**config.mk**
```make
export PLATFORM = ihp-sg13g2
export DESIGN_NAME = port_share_sched
export DESIGN_NICKNAME = d
export VERILOG_FILES = /design/src/rtl/port_share_sched.sv
export SDC_FILE = /design/constraint.sdc
export NUM_CORES = 1
export LEC_CHECK = 0
export CAP_MARGIN = 20
export CORE_AREA = 22 22 182 106
export CTS_CLUSTER_SIZE = 4
export DETAILED_ROUTE_END_ITERATION = 8
export DIE_AREA = 0 0 204 128
export DONT_BUFFER_PORTS = 1
export PLACE_DENSITY_LB_ADDON = 0.08
export REMOVE_ABC_BUFFERS = 1
export SLEW_MARGIN = 15
export SYNTH_ARGS = -nofsm -noshare
export SYNTH_HDL_FRONTEND = slang
export SYNTH_SLANG_ARGS = --single-unit
export TNS_END_PERCENT = 1
```
**constraint.sdc**
```tcl
create_clock -name clk -period 3.9 [get_ports clk]
set_clock_uncertainty 0.2 [all_clocks]
set_input_delay 0.975 -clock clk [delete_from_list [all_inputs] [get_ports clk]]
set_output_delay 0.975 -clock clk [all_outputs]
set_load 0.05 [all_outputs]
```
**src/rtl/port_share_sched.sv**
```systemverilog
// Round-robin share of one in-order datapath among NUM_REQ requesters.
// A tag FIFO remembers who issued each transaction; a timeout drops stuck heads.
module port_share_sched #(
    parameter int NUM_REQ = 4,
    parameter int DW      = 8,
    parameter int MAX_OUT = 4,
    parameter int TIMEOUT = 5
) (
    input  logic                           clk,
    input  logic                           rst,
    input  logic [NUM_REQ-1:0]             req_valid,
    input  logic [NUM_REQ*DW-1:0]          req_data,
    output logic [NUM_REQ-1:0]             req_ready,
    output logic                           in_en,
    output logic [DW-1:0]                  portin,
    input  logic                           out_en,
    input  logic [DW-1:0]                  portout,
    output logic [NUM_REQ-1:0]             rsp_valid,
    output logic [DW-1:0]                  rsp_data,
    output logic                           timeout_err,
    output logic                           spurious_err,
    output logic [$clog2(MAX_OUT+1)-1:0]   occ
);
    localparam int OW  = $clog2(MAX_OUT + 1);
    localparam int GW  = $clog2(NUM_REQ);
    localparam int AW  = $clog2(MAX_OUT);
    localparam int TSW = $clog2(TIMEOUT + 2) + 1;

    logic [GW-1:0]      ptr_q, ptr_d;
    logic [OW-1:0]      occ_q, occ_d;
    logic [AW-1:0]      wr_q, rd_q;
    logic [TSW-1:0]     now_q;
    logic [GW-1:0]      tag_g_q [MAX_OUT];
    logic [TSW-1:0]     tag_s_q [MAX_OUT];

    logic               in_en_q, in_en_d;
    logic [DW-1:0]      portin_q, portin_d;
    logic [NUM_REQ-1:0] rsp_valid_q, rsp_valid_d;
    logic [DW-1:0]      rsp_data_q, rsp_data_d;
    logic               tmo_q, tmo_d;
    logic               spur_q, spur_d;

    logic               gnt_hit;
    logic [GW-1:0]      gnt_idx, cand;
    logic               empty, pop_rsp, pop_tmo, pop;
    logic [GW-1:0]      head_g;
    logic [TSW-1:0]     age;

    // Grant only looks at registered occupancy, so a same-cycle pop never frees a slot early.
    always_comb begin
        gnt_hit = 1'b0;
        gnt_idx = '0;
        cand    = '0;
        if (!rst && (occ_q < OW'(MAX_OUT))) begin
            for (int k = 0; k < NUM_REQ; k++) begin
                cand = GW'((int'(ptr_q) + k) % NUM_REQ);
                if (!gnt_hit && req_valid[cand]) begin
                    gnt_hit = 1'b1;
                    gnt_idx = cand;
                end
            end
        end
    end

    assign req_ready = gnt_hit ? (NUM_REQ'(1) << gnt_idx) : '0;

    assign empty   = (occ_q == '0);
    assign head_g  = tag_g_q[rd_q];
    assign age     = now_q - tag_s_q[rd_q];
    assign pop_rsp = out_en && !empty;
    assign pop_tmo = !out_en && !empty && (age == TSW'(TIMEOUT + 1));
    assign pop     = pop_rsp || pop_tmo;

    always_comb begin
        ptr_d       = ptr_q;
        if (gnt_hit) begin
            ptr_d = (gnt_idx == GW'(NUM_REQ - 1)) ? '0 : gnt_idx + GW'(1);
        end
        occ_d       = occ_q + OW'(gnt_hit) - OW'(pop);
        in_en_d     = gnt_hit;
        portin_d    = gnt_hit ? req_data[gnt_idx*DW +: DW] : '0;
        rsp_valid_d = pop_rsp ? (NUM_REQ'(1) << head_g) : '0;
        rsp_data_d  = pop_rsp ? portout : '0;
        tmo_d       = pop_tmo;
        spur_d      = out_en && empty && !gnt_hit;
    end

    always_ff @(posedge clk or posedge rst) begin
        if (rst) begin
            ptr_q       <= '0;
            occ_q       <= '0;
            wr_q        <= '0;
            rd_q        <= '0;
            now_q       <= '0;
            in_en_q     <= 1'b0;
            portin_q    <= '0;
            rsp_valid_q <= '0;
            rsp_data_q  <= '0;
            tmo_q       <= 1'b0;
            spur_q      <= 1'b0;
            for (int i = 0; i < MAX_OUT; i++) begin
                tag_g_q[i] <= '0;
                tag_s_q[i] <= '0;
            end
        end else begin
            ptr_q       <= ptr_d;
            occ_q       <= occ_d;
            now_q       <= now_q + TSW'(1);
            in_en_q     <= in_en_d;
            portin_q    <= portin_d;
            rsp_valid_q <= rsp_valid_d;
            rsp_data_q  <= rsp_data_d;
            tmo_q       <= tmo_d;
            spur_q      <= spur_d;
            // Stamp with the issue cycle's time so the head is age 0 while in_en is high.
            if (gnt_hit) begin
                tag_g_q[wr_q] <= gnt_idx;
                tag_s_q[wr_q] <= now_q + TSW'(1);
                wr_q          <= wr_q + AW'(1);
            end
            if (pop) begin
                rd_q <= rd_q + AW'(1);
            end
        end
    end

    assign in_en        = in_en_q;
    assign portin       = portin_q;
    assign rsp_valid    = rsp_valid_q;
    assign rsp_data     = rsp_data_q;
    assign timeout_err  = tmo_q;
    assign spurious_err = spur_q;
    assign occ          = occ_q;

endmodule
```
; Word level (Yosys, flattened, before mapping)
; Index checks and enable logic that the tools add are counted.
; W data, S select, Z words.
[word_totals]
register_bits = 60
latchBits = 0
mem_bits_rw = 0
rom_bits = 0
inputBits = 47
out_inout_bits = 30
elab_cells = 101
memories = 0
[op_classes]
n_addsub = 10
multipliers = 0
n_div = 0
magnitude_cmp = 8
eq_ne = 2
shift = 3
n_mux = 38
bitwise_logic = 2
n_reduce_logical = 19
[ops]
columns = op, count
row1 = $shiftx A32 B6 Y8, 1
row2 = $mux W4, 5
row3 = $mux W2, 9
row4 = $bwmux W16, 1
row5 = $mux W8, 2
row6 = $lt A2 B3 Y1 const B, 4
row7 = $mux W1, 12
row8 = $logic_and A1 B1 Y1, 10
row9 = $add A2 B1 Y2 const B, 4
row10 = $bmux W1 S2, 4
row11 = $bmux W4 S2, 1
row12 = $bwmux W8, 1
row13 = $demux W4 S2, 1
row14 = $shl A1 B2 Y4 const A, 2
row15 = $logic_not A1 Y1, 7
row16 = $ge A3 B3 Y1 const B, 2
row17 = $not A2 Y3, 2
row18 = $add A2 B2 Y2 const B, 2
row19 = $add A4 B1 Y4 const B, 1
row20 = $bmux W2 S2, 1
row21 = $demux W2 S2, 1
row22 = $eq A4 B3 Y1 const B, 1
row23 = $sub A4 B4 Y4, 1
row24 = $add A3 B1 Y3, 1
row25 = other kinds (6), 6

; Depth between registers and ports, before layout
; Gate-level depths: netlist of the first run.
[depth]
word_depth = 18
depth_mapped = 9
mapped_depth_nobuf = 8

; Worst setup path after synthesis of the first run
; Ideal clock, no wire load.
[synth_path]
path_type = input-to-output
from = in req_valid[3]
to = out req_ready[0]
t_arrival_ns = 1.846
t_required_ns = 2.725
slack_ns = 0.879
stages = 7
path_buffers = 2
cell_sequence = nor2b_1 > a21o_1 > a221oi_1 > buf_1 > o21ai_1 > buf_1 > and2_1
[synth_between]
elab_chain_len = 18
elab_cells_between_ends = 29
cone_classes = 1 x shift / 22 x mux / 6 x reduce/logical
[synth_lines]
columns = item, line
row1 = from (decl), 11  ; input logic [NUM_REQ-1:0] req_valid,
row2 = $bmux W1 S2, 57  ; if (!gnt_hit && req_valid[cand]) begin
row3 = $mux W1 (not written as such), 57
row4 = $mux W1, 57
row5 = $mux W1, 54  ; if (!rst && (occ_q < OW'(MAX_OUT))) begin
row6 = $logic_not A1 Y1, 57
row7 = $logic_and A1 B1 Y1, 57
row8 = $mux W1, 57
row9 = $mux W1, 54
row10 = (+2 left out), --
row11 = $mux W1, 57
row12 = $mux W1, 54
row13 = $logic_not A1 Y1, 57
row14 = $logic_and A1 B1 Y1, 57
row15 = $mux W2, 57
row16 = $mux W2, 54
row17 = $shl A1 B2 Y4, 65  ; assign req_ready = gnt_hit ? (NUM_REQ'(1) << gnt_idx) : '0;
row18 = $mux W4 *, 65
row19 = to (decl), 13  ; output logic [NUM_REQ-1:0] req_ready,
; Every way passes the cells marked *; elsewhere a longest branch is shown, timed or not. The select of a mux whose other input is x is not followed.

; Worst setup path in the final report of the first run
[layout_path]
from = in req_valid[3]
to = out req_ready[3]
; Same word-level chain as after synthesis.

==> results of run 1 <==
## synth_stat cells (7+ instances only)
library cell / count
a21oi_1: 11
a22oi_1: 15
and2_1: 14
buf_1: 7
dfrbpq_1: 60
mux2_1: 21
nand2_1: 12
nor2_1: 13
nor3_1: 7
o21ai_1: 13
xnor2_1: 10
## final cells by class
class / instances / area (sq um)
fillers: 766 / 7486
repair buffers: 12 / 87.09
flip-flops and latches: 60 / 2939
clock inverters: 4 / 21.77
clock buffers: 17 / 749.3
multi-input cells: 162 / 1969
inverters: 7 / 39.92
## path summary, 6_finish.rpt
kind                            cells after the start          from  slack, ps      endpoint
worst max-delay path                                5  req_valid[3]        580  req_ready[3]
worst min-delay path                                2    tag_g_q[1]         90    tag_g_q[1]
worst max register to register                      6        occ[2]       1760    tag_g_q[5]
worst min register to register                      2    tag_g_q[1]         90    tag_g_q[1]
max in group asynchronous                           4           rst       1960    tag_s_q[8]
min in group asynchronous                           1           rst        740     portin[2]
## stage by stage
step	instances	power, W	area, sq um
finish	262	0.002567	5806
global placement	241	0.001741	5035
detailed placement	241	0.001736	5035
CTS	262	0.002587	5806
floorplan	229	0.001619	4948
global route	262	0.002667	5806
## worst register-to-register path, stage by stage, from the launching register on
cell and delay (ps):
dfrbpq_1 330, nor2_1 240, nand2b_1 320, inv_2 150, nand2_1 110, nor2_1 400
mux2_1 260
## logic make-up after synthesis
group / after synthesis / share of synthesized area
buffers and inverters: 16 / 0.02873
AOI/OAI and AO/OA: 45 / 0.09146
and+or+nand+nor: 78 / 0.1429
DFF: 60 / 0.5818
muxes: 27 / 0.1207
xor gates and xnor gates: 12 / 0.03447
## where the power goes
part | internal, W | switching, W | total, W
logic | 0.000236 | 0.000200 | 0.000437
registers | 0.00110 | 0.000190 | 0.00129
clock network | 0.000615 | 0.000226 | 0.000841
total | 0.00195 | 0.000616 | 0.00257
## cells in the final DEF, fill, tap and decap left out, types with 7 or more instances in the layout
| cell | count |
|---|---|
| a22oi_1 | 15 |
| and2_1 | 14 |
| nor3_1 | 7 |
| xnor2_1 | 10 |
| inv_1 | 10 |
| a21oi_1 | 11 |
| dfrbpq_1 | 60 |
| nor2_1 | 13 |
| mux2_1 | 21 |
| o21ai_1 | 13 |
| buf_1 | 12 |
| nand2_1 | 12 |
| buf_16 | 16 |
## per-layer routing
layer	routed length [um]	part of all wire
Metal4	81	0.0082
Metal2	4768	0.48
Metal5	0	0
Metal3	5020	0.51
## state kept, by name, indices dropped and copies added, names as in the netlist
name	count
now_q	4
in_en	1
occ	3
rd_q	2
portin	8
tag_s_q	16
spurious_err	1
wr_q	2
rsp_valid	4
rsp_data	8
tag_g_q	8
timeout_err	1
ptr_q	2
==> key figures, run 1 <==
Run status
  – Status: finished with violations
  – Failing checks: max-fanout violations

Worst setup path
  – Crit path kind: input pin to output port
  – Top cell family by delay on the critical path: simple AND/OR/NAND/NOR gates
  – CP arrival: approximately 2200 ps
  – Crit-path cells: nor2b_1 -> a21o_1 -> a221oi_1 -> nand2_1 -> nor2_2
  – Worst Path Required: 2720 ps
  – Worst stage delay on the critical path: 410 ps
  – Worst-path maximum fanout: 8
  – Cell at the slowest stage of the critical path: a221oi_1
  – Setup crit end kind: output port
  – CP Buf/Inv Count: 0
  – Worst Setup Start Kind: input pin

Clock tree
  – Clock Tree Buf Depth: 2
  – Resize count post-CTS: 0
  – Skew-Pair Late Insertion Delay: slightly below 300 ps
  – Postcts setup bufs: 0
  – Depth of the CTS H-tree: 4
  – # clock sinks: 60
  – Cts bufs inserted: 17
  – Root Buffer: buf_8
  – Hold_buf cts: 0
  – CTS tree: built
  – Clk slew on worst S/H paths: 30 ps

Die
  – N_taps: 0
  – Std cell rows: 22
  – Top-Level Pins: 77
  – Core area: ~13000 sq um
  – Die footprint: 26110 sq um
  – Die H: 128 um
  – Initial core utilization: 0.3802
  – DIE WIDTH: 204 um

Place
  – # port buffers: 0
  – GPL Wtd Cong: 0.5207
  – Dpl hpwl: 7.624 mm
  – Dpl ws: 575.8 ps

Run
  – Max-Cap Viols: 0

STA
  – Final Critical Period: 3322 ps
  – Final Hold Vio Count: 0
  – Max-fanout violation count: 1
  – Slew HR: 0.7698
  – Worst Slack Setup Final: 578.3 ps
  – RSZ-0062 raised after global routing: false
  – Slew @ Worst Pin: just under 600 ps
  – # setup viols final: 0
  – Post-route clock period utilization: 0.8517
  – Pins Over Slew Limit: 0
  – Hold_ws: 88.91 ps
  – Fmax: 0.3011 GHz
  – Fin Setup TNS: 0 ps

Drt
  – Antenna viol nets, final: 0
  – DR WL/cell: 37.67 um
  – WL final: 9.870 mm
  – Initial DRC count: 51
  – DRT Pass-1 Iters: 4
  – Residual DRC: 0
  – DR vias: 1803
  – Vias per cell: ~6.9

Global routing
  – Vias in the first global route: 1942
  – Initial antenna violation count: 0
  – First-pass GRT wire length: 14.52 mm
  – Total grt overflow: 0
  – GR Util Metal2: 0.1198
  – Busiest layer in global routing: Metal2
  – Gr usage total: 0.05323
  – Metal4 Usage GRT: 0
  – Metal3 Use GR: 0.09594
  – Largest net degree at the start of global routing: 17

Logic synthesis
  – Mapped cell area: around 5000 sq um
  – Register area share after synthesis: 0.5818
  – Distinct cell type count after synthesis: 32
  – Area share of the largest cell type after synthesis: 0.5818
  – Top cell type by total area after synthesis: dfrbpq_1
  – Post-synthesis cell count: 238
  – Post-synthesis average cell area: 21.23 sq um
  – Yosys reg bits: 60
  – Synth Flop Type: dfrbpq_1
  – Synth top area cells: dfrbpq_1 (58%), mux2_1 (7.5%), mux4_1 (4.5%), a22oi_1 (3.2%), xnor2_1 (2.9%)
  – Yosys Warn Count: 1

Layout
  – Total Nets Final: between 300 and 400
  – P&R area growth vs syn: 14.90%
  – Finished Core Util: 0.4368
  – N_diodes: 0
  – Share of cells above drive strength 1: 0.09924

Power and ir drop
  – VDD IR-drop max: 0.005580 V
  – Leakage: 509.4 nW
  – Pwr Density: 442.2 nW/um^2

Hold path
  – Hold Crit Class: flop to flop
(Power assumes the default switching activity.)
==> run 2, diff against run 1 <==
Settings changed: PLACE_DENSITY set to 0.67, PLACE_DENSITY_LB_ADDON 0.08 to not set.
==> run 2 against run 1 <==
Compared with the run above:
- the run still ends with max-fanout violations unresolved
- clock-buffer cell count is the same
- first-iteration DRC count grew 53%
- largest power group unchanged
- critical endpoint is now req_ready[2]
- clock power is essentially flat
- sequential power is essentially flat
- critical path depth is the same
==> key figures, run 2 (synthesis gave the netlist of run 1 again) <==
Place
  – # port buffers: 0 (unchanged)
  – Dpl hpwl: 7.830 mm (+2.7%)
  – Dpl ws: 554.1 ps (-21.74 ps)
  – GPL Wtd Cong: 0.6423 (+23%)

Worst setup path
  – CP arrival: 2220 ps (+70 ps)
  – Cell at the slowest stage of the critical path: a221oi_1
  – Worst-path maximum fanout: 7 (-1)
  – Crit-path cells: nor2b_1 -> a21o_1 -> a221oi_1 -> nand2_1 -> nor2_2
  – Worst stage delay on the critical path: 430 ps (+20 ps)
  – Worst Setup Start Kind: input pin
  – Worst Path Required: 2720 ps (about the same)
  – Setup crit end kind: output port
  – Reg2Reg Depth: 7 (+1)
  – Crit path kind: input pin to output port

Power and ir drop
  – Pwr Density: 443.1 nW/um^2 (+0.19%)
  – Psw: 0.0006262 W (+1.7%)
  – Combinational Power Share: 0.172 (+0.002)
  – VDD IR-drop max: 0.004122 V (-26%)
  – Internal power: 0.001952 W (about the same)
  – Leakage: 517.2 nW (+1.5%)
  – Clock power frac: 0.326 (-0.002)
  – Switching portion of total power: 0.2428 (+0.003035)
  – Seq pwr share: 0.502 (about the same)

Drt
  – WL final: 9.993 mm (+1.2%)
  – Antenna viol nets, final: 0 (unchanged)
  – Metal4 routed WL: 115 um (+42%)
  – Vias per cell: 7.170 (+4.2%)
  – DR WL/cell: 37.85 um (+0.48%)
  – Residual DRC: 0 (unchanged)
  – Metal2 WL: 4.239 mm (-11%)
  – DRT Pass-1 Iters: 4 (unchanged)
  – DR WL Metal3: 5.639 mm (+12%)
  – DR vias: 1893 (+5.0%)
  – Initial DRC count: 78 (+53%)

Clock tree
  – Clock Tree Buf Depth: 2 (unchanged)
  – Root Buffer: buf_8
  – Cts bufs inserted: 17 (unchanged)
  – Hold_buf cts: 0 (unchanged)
  – Depth of the CTS H-tree: 4 (unchanged)
  – Resize count post-CTS: 0 (unchanged)
  – # clock sinks: 60 (unchanged)
  – Postcts setup bufs: 0 (unchanged)
  – Skew-Pair Late Insertion Delay: 290 ps (about the same)
  – CTS tree: built
  – Clk slew on worst S/H paths: 30 ps (about the same)

Global routing
  – Gr usage total: 0.05380 (+0.0005675)
  – Initial antenna violation count: 0 (unchanged)
  – Total grt overflow: 0 (unchanged)
  – Largest net degree at the start of global routing: 17 (unchanged)
  – Vias in the first global route: 2012 (+3.6%)
  – First-pass GRT wire length: 14.95 mm (+3.0%)

STA
  – Final Critical Period: 3393 ps (+71.32 ps)
  – Fin Setup TNS: 0 ps (unchanged)
  – Final Hold Vio Count: 0 (unchanged)
  – Hold_ws: 89.84 ps (+0.9364 ps)
  – Slew @ Worst Pin: 520.4 ps (-56.91 ps)
  – Pins Over Slew Limit: 0 (unchanged)
  – Slew HR: 0.7925 (+0.02270)
  – # setup viols final: 0 (unchanged)
  – Fmax: 0.2947 GHz (-2.1%)
  – Max-fanout violation count: 1 (unchanged)
  – Post-route clock period utilization: 0.8700 (+0.01829)
  – RSZ-0062 raised after global routing: false
  – Worst Slack Setup Final: 507.0 ps (-71.32 ps)

Run status
  – Failing checks: max-fanout violations
  – Status: finished with violations

Die
  – N_taps: 0 (unchanged)
  – Die H: 128 um (unchanged)
  – DIE WIDTH: 204 um (unchanged)
  – Core area: 13290 sq um (unchanged)
  – Std cell rows: 22 (unchanged)
  – Die footprint: 26110 sq um (unchanged)
  – Initial core utilization: 0.3802 (unchanged)
  – Top-Level Pins: 77 (unchanged)

Layout
  – Commonest non-fill, non-tap cell in the layout: dfrbpq_1
  – P&R area growth vs syn: 15.19%
  – N_diodes: 0 (unchanged)
  – Share of cells above drive strength 1: 0.09848 (-0.0007518)
  – Max reg flops: 16 (unchanged)
  – Layout fillers: 731 (-4.6%)
  – Most frequent cells in the layout: dfrbpq_1 (60), mux2_1 (21), buf_16 (16)
  – Biggest register: tag_s_q
  – Total Nets Final: 309 (+0.65%)

Hold path
  – Hold Crit Class: flop to flop
  – Hold Path Depth: 2 (unchanged)

Run
  – Max-Cap Viols: 0 (unchanged)
-- run 2: changes by cell type in the layout (fill, tap and decap cells not counted), sizes merged --
cell / change
buf: +2
-- run 2: critical path: cells and delay by family --
| family | cells | cell delay, ps |
|---|---|---|
| compound gates | 2 | 560 |
| simple gates | 3 | 680 |
-- run 2: cell type report --
cell class | instances | area [sq um] | share of cell area
clock inverter | 4 | 21.77 | 0.003741
sequential | 60 | 2939 | 0.5050
clock buffer | 17 | 749.3 | 0.1287
timing repair buffer | 14 | 101.6 | 0.01746
multi-input combinational | 162 | 1969 | 0.3382
inverter | 7 | 39.92 | 0.006858
-- run 2: final timing paths --
kind,start,endpoint,slack [ps]
setup / recovery,req_valid[3],req_ready[2],510
hold / removal,tag_s_q[0],tag_s_q[0],90
setup reg to reg,ptr_q[1],portin[4],1750
hold reg to reg,tag_s_q[0],tag_s_q[0],90
max in group asynchronous,rst,tag_s_q[1],2100
min in group asynchronous,rst,tag_g_q[7],710
-- run 2: power by group through the flow --
| stage | Sequential [W] | Combinational, W | Clock, W |
|---|---|---|---|
| after floorplan | 0.00126 | 0.000358 | 0 |
| after global placement | 0.00130 | 0.000424 | 0 |
| after detailed placement | 0.00130 | 0.000438 | 0 |
| after CTS | 0.00130 | 0.000441 | 0.000850 |
| after global routing | 0.00131 | 0.000485 | 0.000877 |
| final | 0.00130 | 0.000443 | 0.000840 |
-- run 2: metrics by stage --
stage / power (W) / utilization / instance area, sq um / instances
finish: 0.002579 / 0.4379 / 5821 / 264
global route: 0.002676 / 0.4379 / 5821 / 264
CTS: 0.002588 / 0.4379 / 5821 / 264
detailed placement: 0.001740 / 0.3799 / 5049 / 243
global placement: 0.001724 / 0.3799 / 5049 / 243
floorplan: 0.001619 / - / 4948 / 229
-- run 2: layer usage --
layer	vias up	track usage	share of wire
Metal1	953	-	-
Metal2	908	0.1100	0.42
Metal3	32	0.1051	0.56
Metal4	0	0	0.012
Metal5	-	0	0
==> run 3, diff against run 2 <==
Settings changed: CORE_AREA 22 22 182 106 to 22 22 148 89, DIE_AREA 0 0 204 128 to 0 0 170 111, PLACE_DENSITY 0.67 to 0.95.
==> run 3 against run 2 <==
Compared with the run above:
- the run still ends with max-fanout violations unresolved
- worst hold slack lost 1.5 ps
- maximum frequency grew 2.6%
- final cell count is the same
- clock power shrank 43%
- critical path type unchanged
- largest cell class unchanged
==> key figures, run 3 (synthesis gave the netlist of run 1 again) <==
Run status
  – Status: finished with violations
  – Failing checks: max-fanout violations

Drt
  – Residual DRC: 0 (unchanged)
  – Antenna viol nets, final: 0 (unchanged)
  – WL final: 9.445 mm (-5.5%)
  – Metal2 WL: 4.834 mm (+14%)
  – Metal4 routed WL: 201 um (+75%)
  – DR WL Metal3: 4.409 mm (-22%)
  – DR vias: 1900 (+0.37%)
  – DR WL/cell: 35.78 um (-5.5%)
  – DRT Pass-1 Iters: 4 (unchanged)
  – Initial DRC count: 117 (+50%)
  – Vias per cell: 7.197 (+0.37%)
  – Max layer used: Metal4

Clock tree
  – Depth of the CTS H-tree: 4 (unchanged)
  – Cts bufs inserted: 17 (unchanged)
  – CTS tree: built
  – # clock sinks: 60 (unchanged)
  – Clock Tree Buf Depth: 2 (unchanged)
  – Clk slew on worst S/H paths: 30 ps (about the same)
  – Hold_buf cts: 0 (unchanged)
  – Resize count post-CTS: 0 (unchanged)
  – Root Buffer: buf_4
  – Skew-Pair Late Insertion Delay: 320 ps (+30 ps)
  – Postcts setup bufs: 0 (unchanged)

Power and ir drop
  – VDD IR-drop max: 0.005207 V (+26%)
  – Leakage: 206.2 nW (-60%)
  – Pwr Density: 404.5 nW/um^2 (-8.7%)

Worst setup path
  – Crit path kind: input pin to output port
  – Cell at the slowest stage of the critical path: a221oi_1
  – CP arrival: 2130 ps (-90 ps)
  – Worst stage delay on the critical path: 410 ps (-20 ps)
  – Worst-path maximum fanout: 8 (+1)
  – Crit-path cells: nor2b_1 -> a21o_1 -> a221oi_1 -> nand2_1 -> nor2_2
  – Worst Setup Start Kind: input pin
  – Top cell family by delay on the critical path: simple AND/OR/NAND/NOR gates
  – CP Buf/Inv Count: 0 (unchanged)
  – Setup crit end kind: output port
  – Worst Path Required: 2720 ps (about the same)

Global routing
  – Initial antenna violation count: 0 (unchanged)
  – First-pass GRT wire length: 14.51 mm (-2.9%)
  – Total grt overflow: 0 (unchanged)
  – Vias in the first global route: 1974 (-1.9%)
  – Gr usage total: 0.07131 (+0.01751)
  – Largest net degree at the start of global routing: 17 (unchanged)

Die
  – Core area: 8081 sq um (-39%)
  – Top-Level Pins: 77 (unchanged)
  – Initial core utilization: 0.6253 (+0.2451)
  – Die footprint: 18870 sq um (-28%)
  – Std cell rows: 17 (-23%)
  – DIE WIDTH: 170 um (-17%)
  – N_taps: 0 (unchanged)
  – Die H: 111 um (-13%)

Layout
  – Max reg flops: 16 (unchanged)
  – Non-Filler Instances: 264 (unchanged)
  – Share of cells above drive strength 1: 0.09848 (unchanged)
  – Biggest register: tag_s_q
  – P&R area growth vs syn: 8.115%
  – Post-route cell area: 5463 sq um (-6.1%)
  – Commonest non-fill, non-tap cell in the layout: dfrbpq_1
  – N_diodes: 0 (unchanged)
  – Total Nets Final: 309 (unchanged)
  – Most frequent cells in the layout: dfrbpq_1 (60), mux2_1 (21), buf_8 (16)

STA
  – # setup viols final: 0 (unchanged)
  – Final Critical Period: 3306 ps (-86.86 ps)
  – RSZ-0062 raised after global routing: false
  – Fmax: 0.3025 GHz (+2.6%)
  – Fin Setup TNS: 0 ps (unchanged)
  – Pins Over Slew Limit: 0 (unchanged)
  – Final Hold Vio Count: 0 (unchanged)
  – Max-fanout violation count: 1 (unchanged)
  – Post-route clock period utilization: 0.8477 (-0.02227)
  – Slew HR: 0.7835 (-0.008966)
  – Slew @ Worst Pin: 542.9 ps (+22.48 ps)
  – Worst Slack Setup Final: 593.8 ps (+86.86 ps)

Hold path
  – Hold Crit Class: flop to flop

Place
  – GPL Wtd Cong: 0.5436 (-15%)
  – Placed Cells: 243 (unchanged)
  – # port buffers: 0 (unchanged)
  – Dpl hpwl: 7.542 mm (-3.7%)
  – Dpl ws: 622.9 ps (+68.83 ps)
  – Placed inst area: 5049 sq um (unchanged)

Run
  – Max-Cap Viols: 0 (unchanged)
[run 3: changes by cell type in the layout (fill, tap and decap cells not counted)]
cell,previous run,this run
buf_4,0,1
buf_16,16,0
buf_8,1,16
[run 3: final cells by class]
cell class,count,area (sq um)
flip-flops and latches,60,2939
multi-input cells,162,1969
repair buffers,14,101.6
inverters,7,39.92
fillers,340,2618
clock inverters,4,21.77
clock buffers,17,391.9
[run 3: worst register-to-register path: stages (launching register included)]
cell,delay [ps]
dfrbpq_1,340
nor2_1,220
nand2b_1,300
inv_2,150
nand2_1,110
nor2_1,370
mux2_1,250
[run 3: final timing paths]
path                            depth (start not counted)            to  slack (ps)          from
worst max-delay path                                    5  req_ready[3]         590  req_valid[3]
worst min-delay path                                    2    tag_s_q[0]          90    tag_s_q[0]
worst max register to register                          6    tag_g_q[5]        1840        occ[2]
worst min register to register                          2    tag_s_q[0]          90    tag_s_q[0]
max in group asynchronous                               4    tag_g_q[7]        2110           rst
min in group asynchronous                               1      now_q[0]         680           rst
[run 3: report_power, final]
part / switching (W) / internal [W]
registers: 0.000189 / 0.00110
clock network: 0.000169 / 0.000311
logic: 0.000206 / 0.000236
[run 3: per-stage QoR]
step / util / power, W / hold WS (ps)
after floorplan: - / 0.001619 / 62.48
after global placement: 0.6248 / 0.001708 / 73.78
after detailed placement: 0.6248 / 0.001738 / 78.19
after CTS: 0.6760 / 0.002222 / 86.82
after global routing: 0.6760 / 0.002304 / 123.8
final: 0.6760 / 0.002210 / 88.39
[run 3: metal layers]
layer	vias up	global-route usage
Metal3	43	0.1183
Metal4	0	0
Metal1	954	-
Metal2	903	0.1735
Metal5	-	0
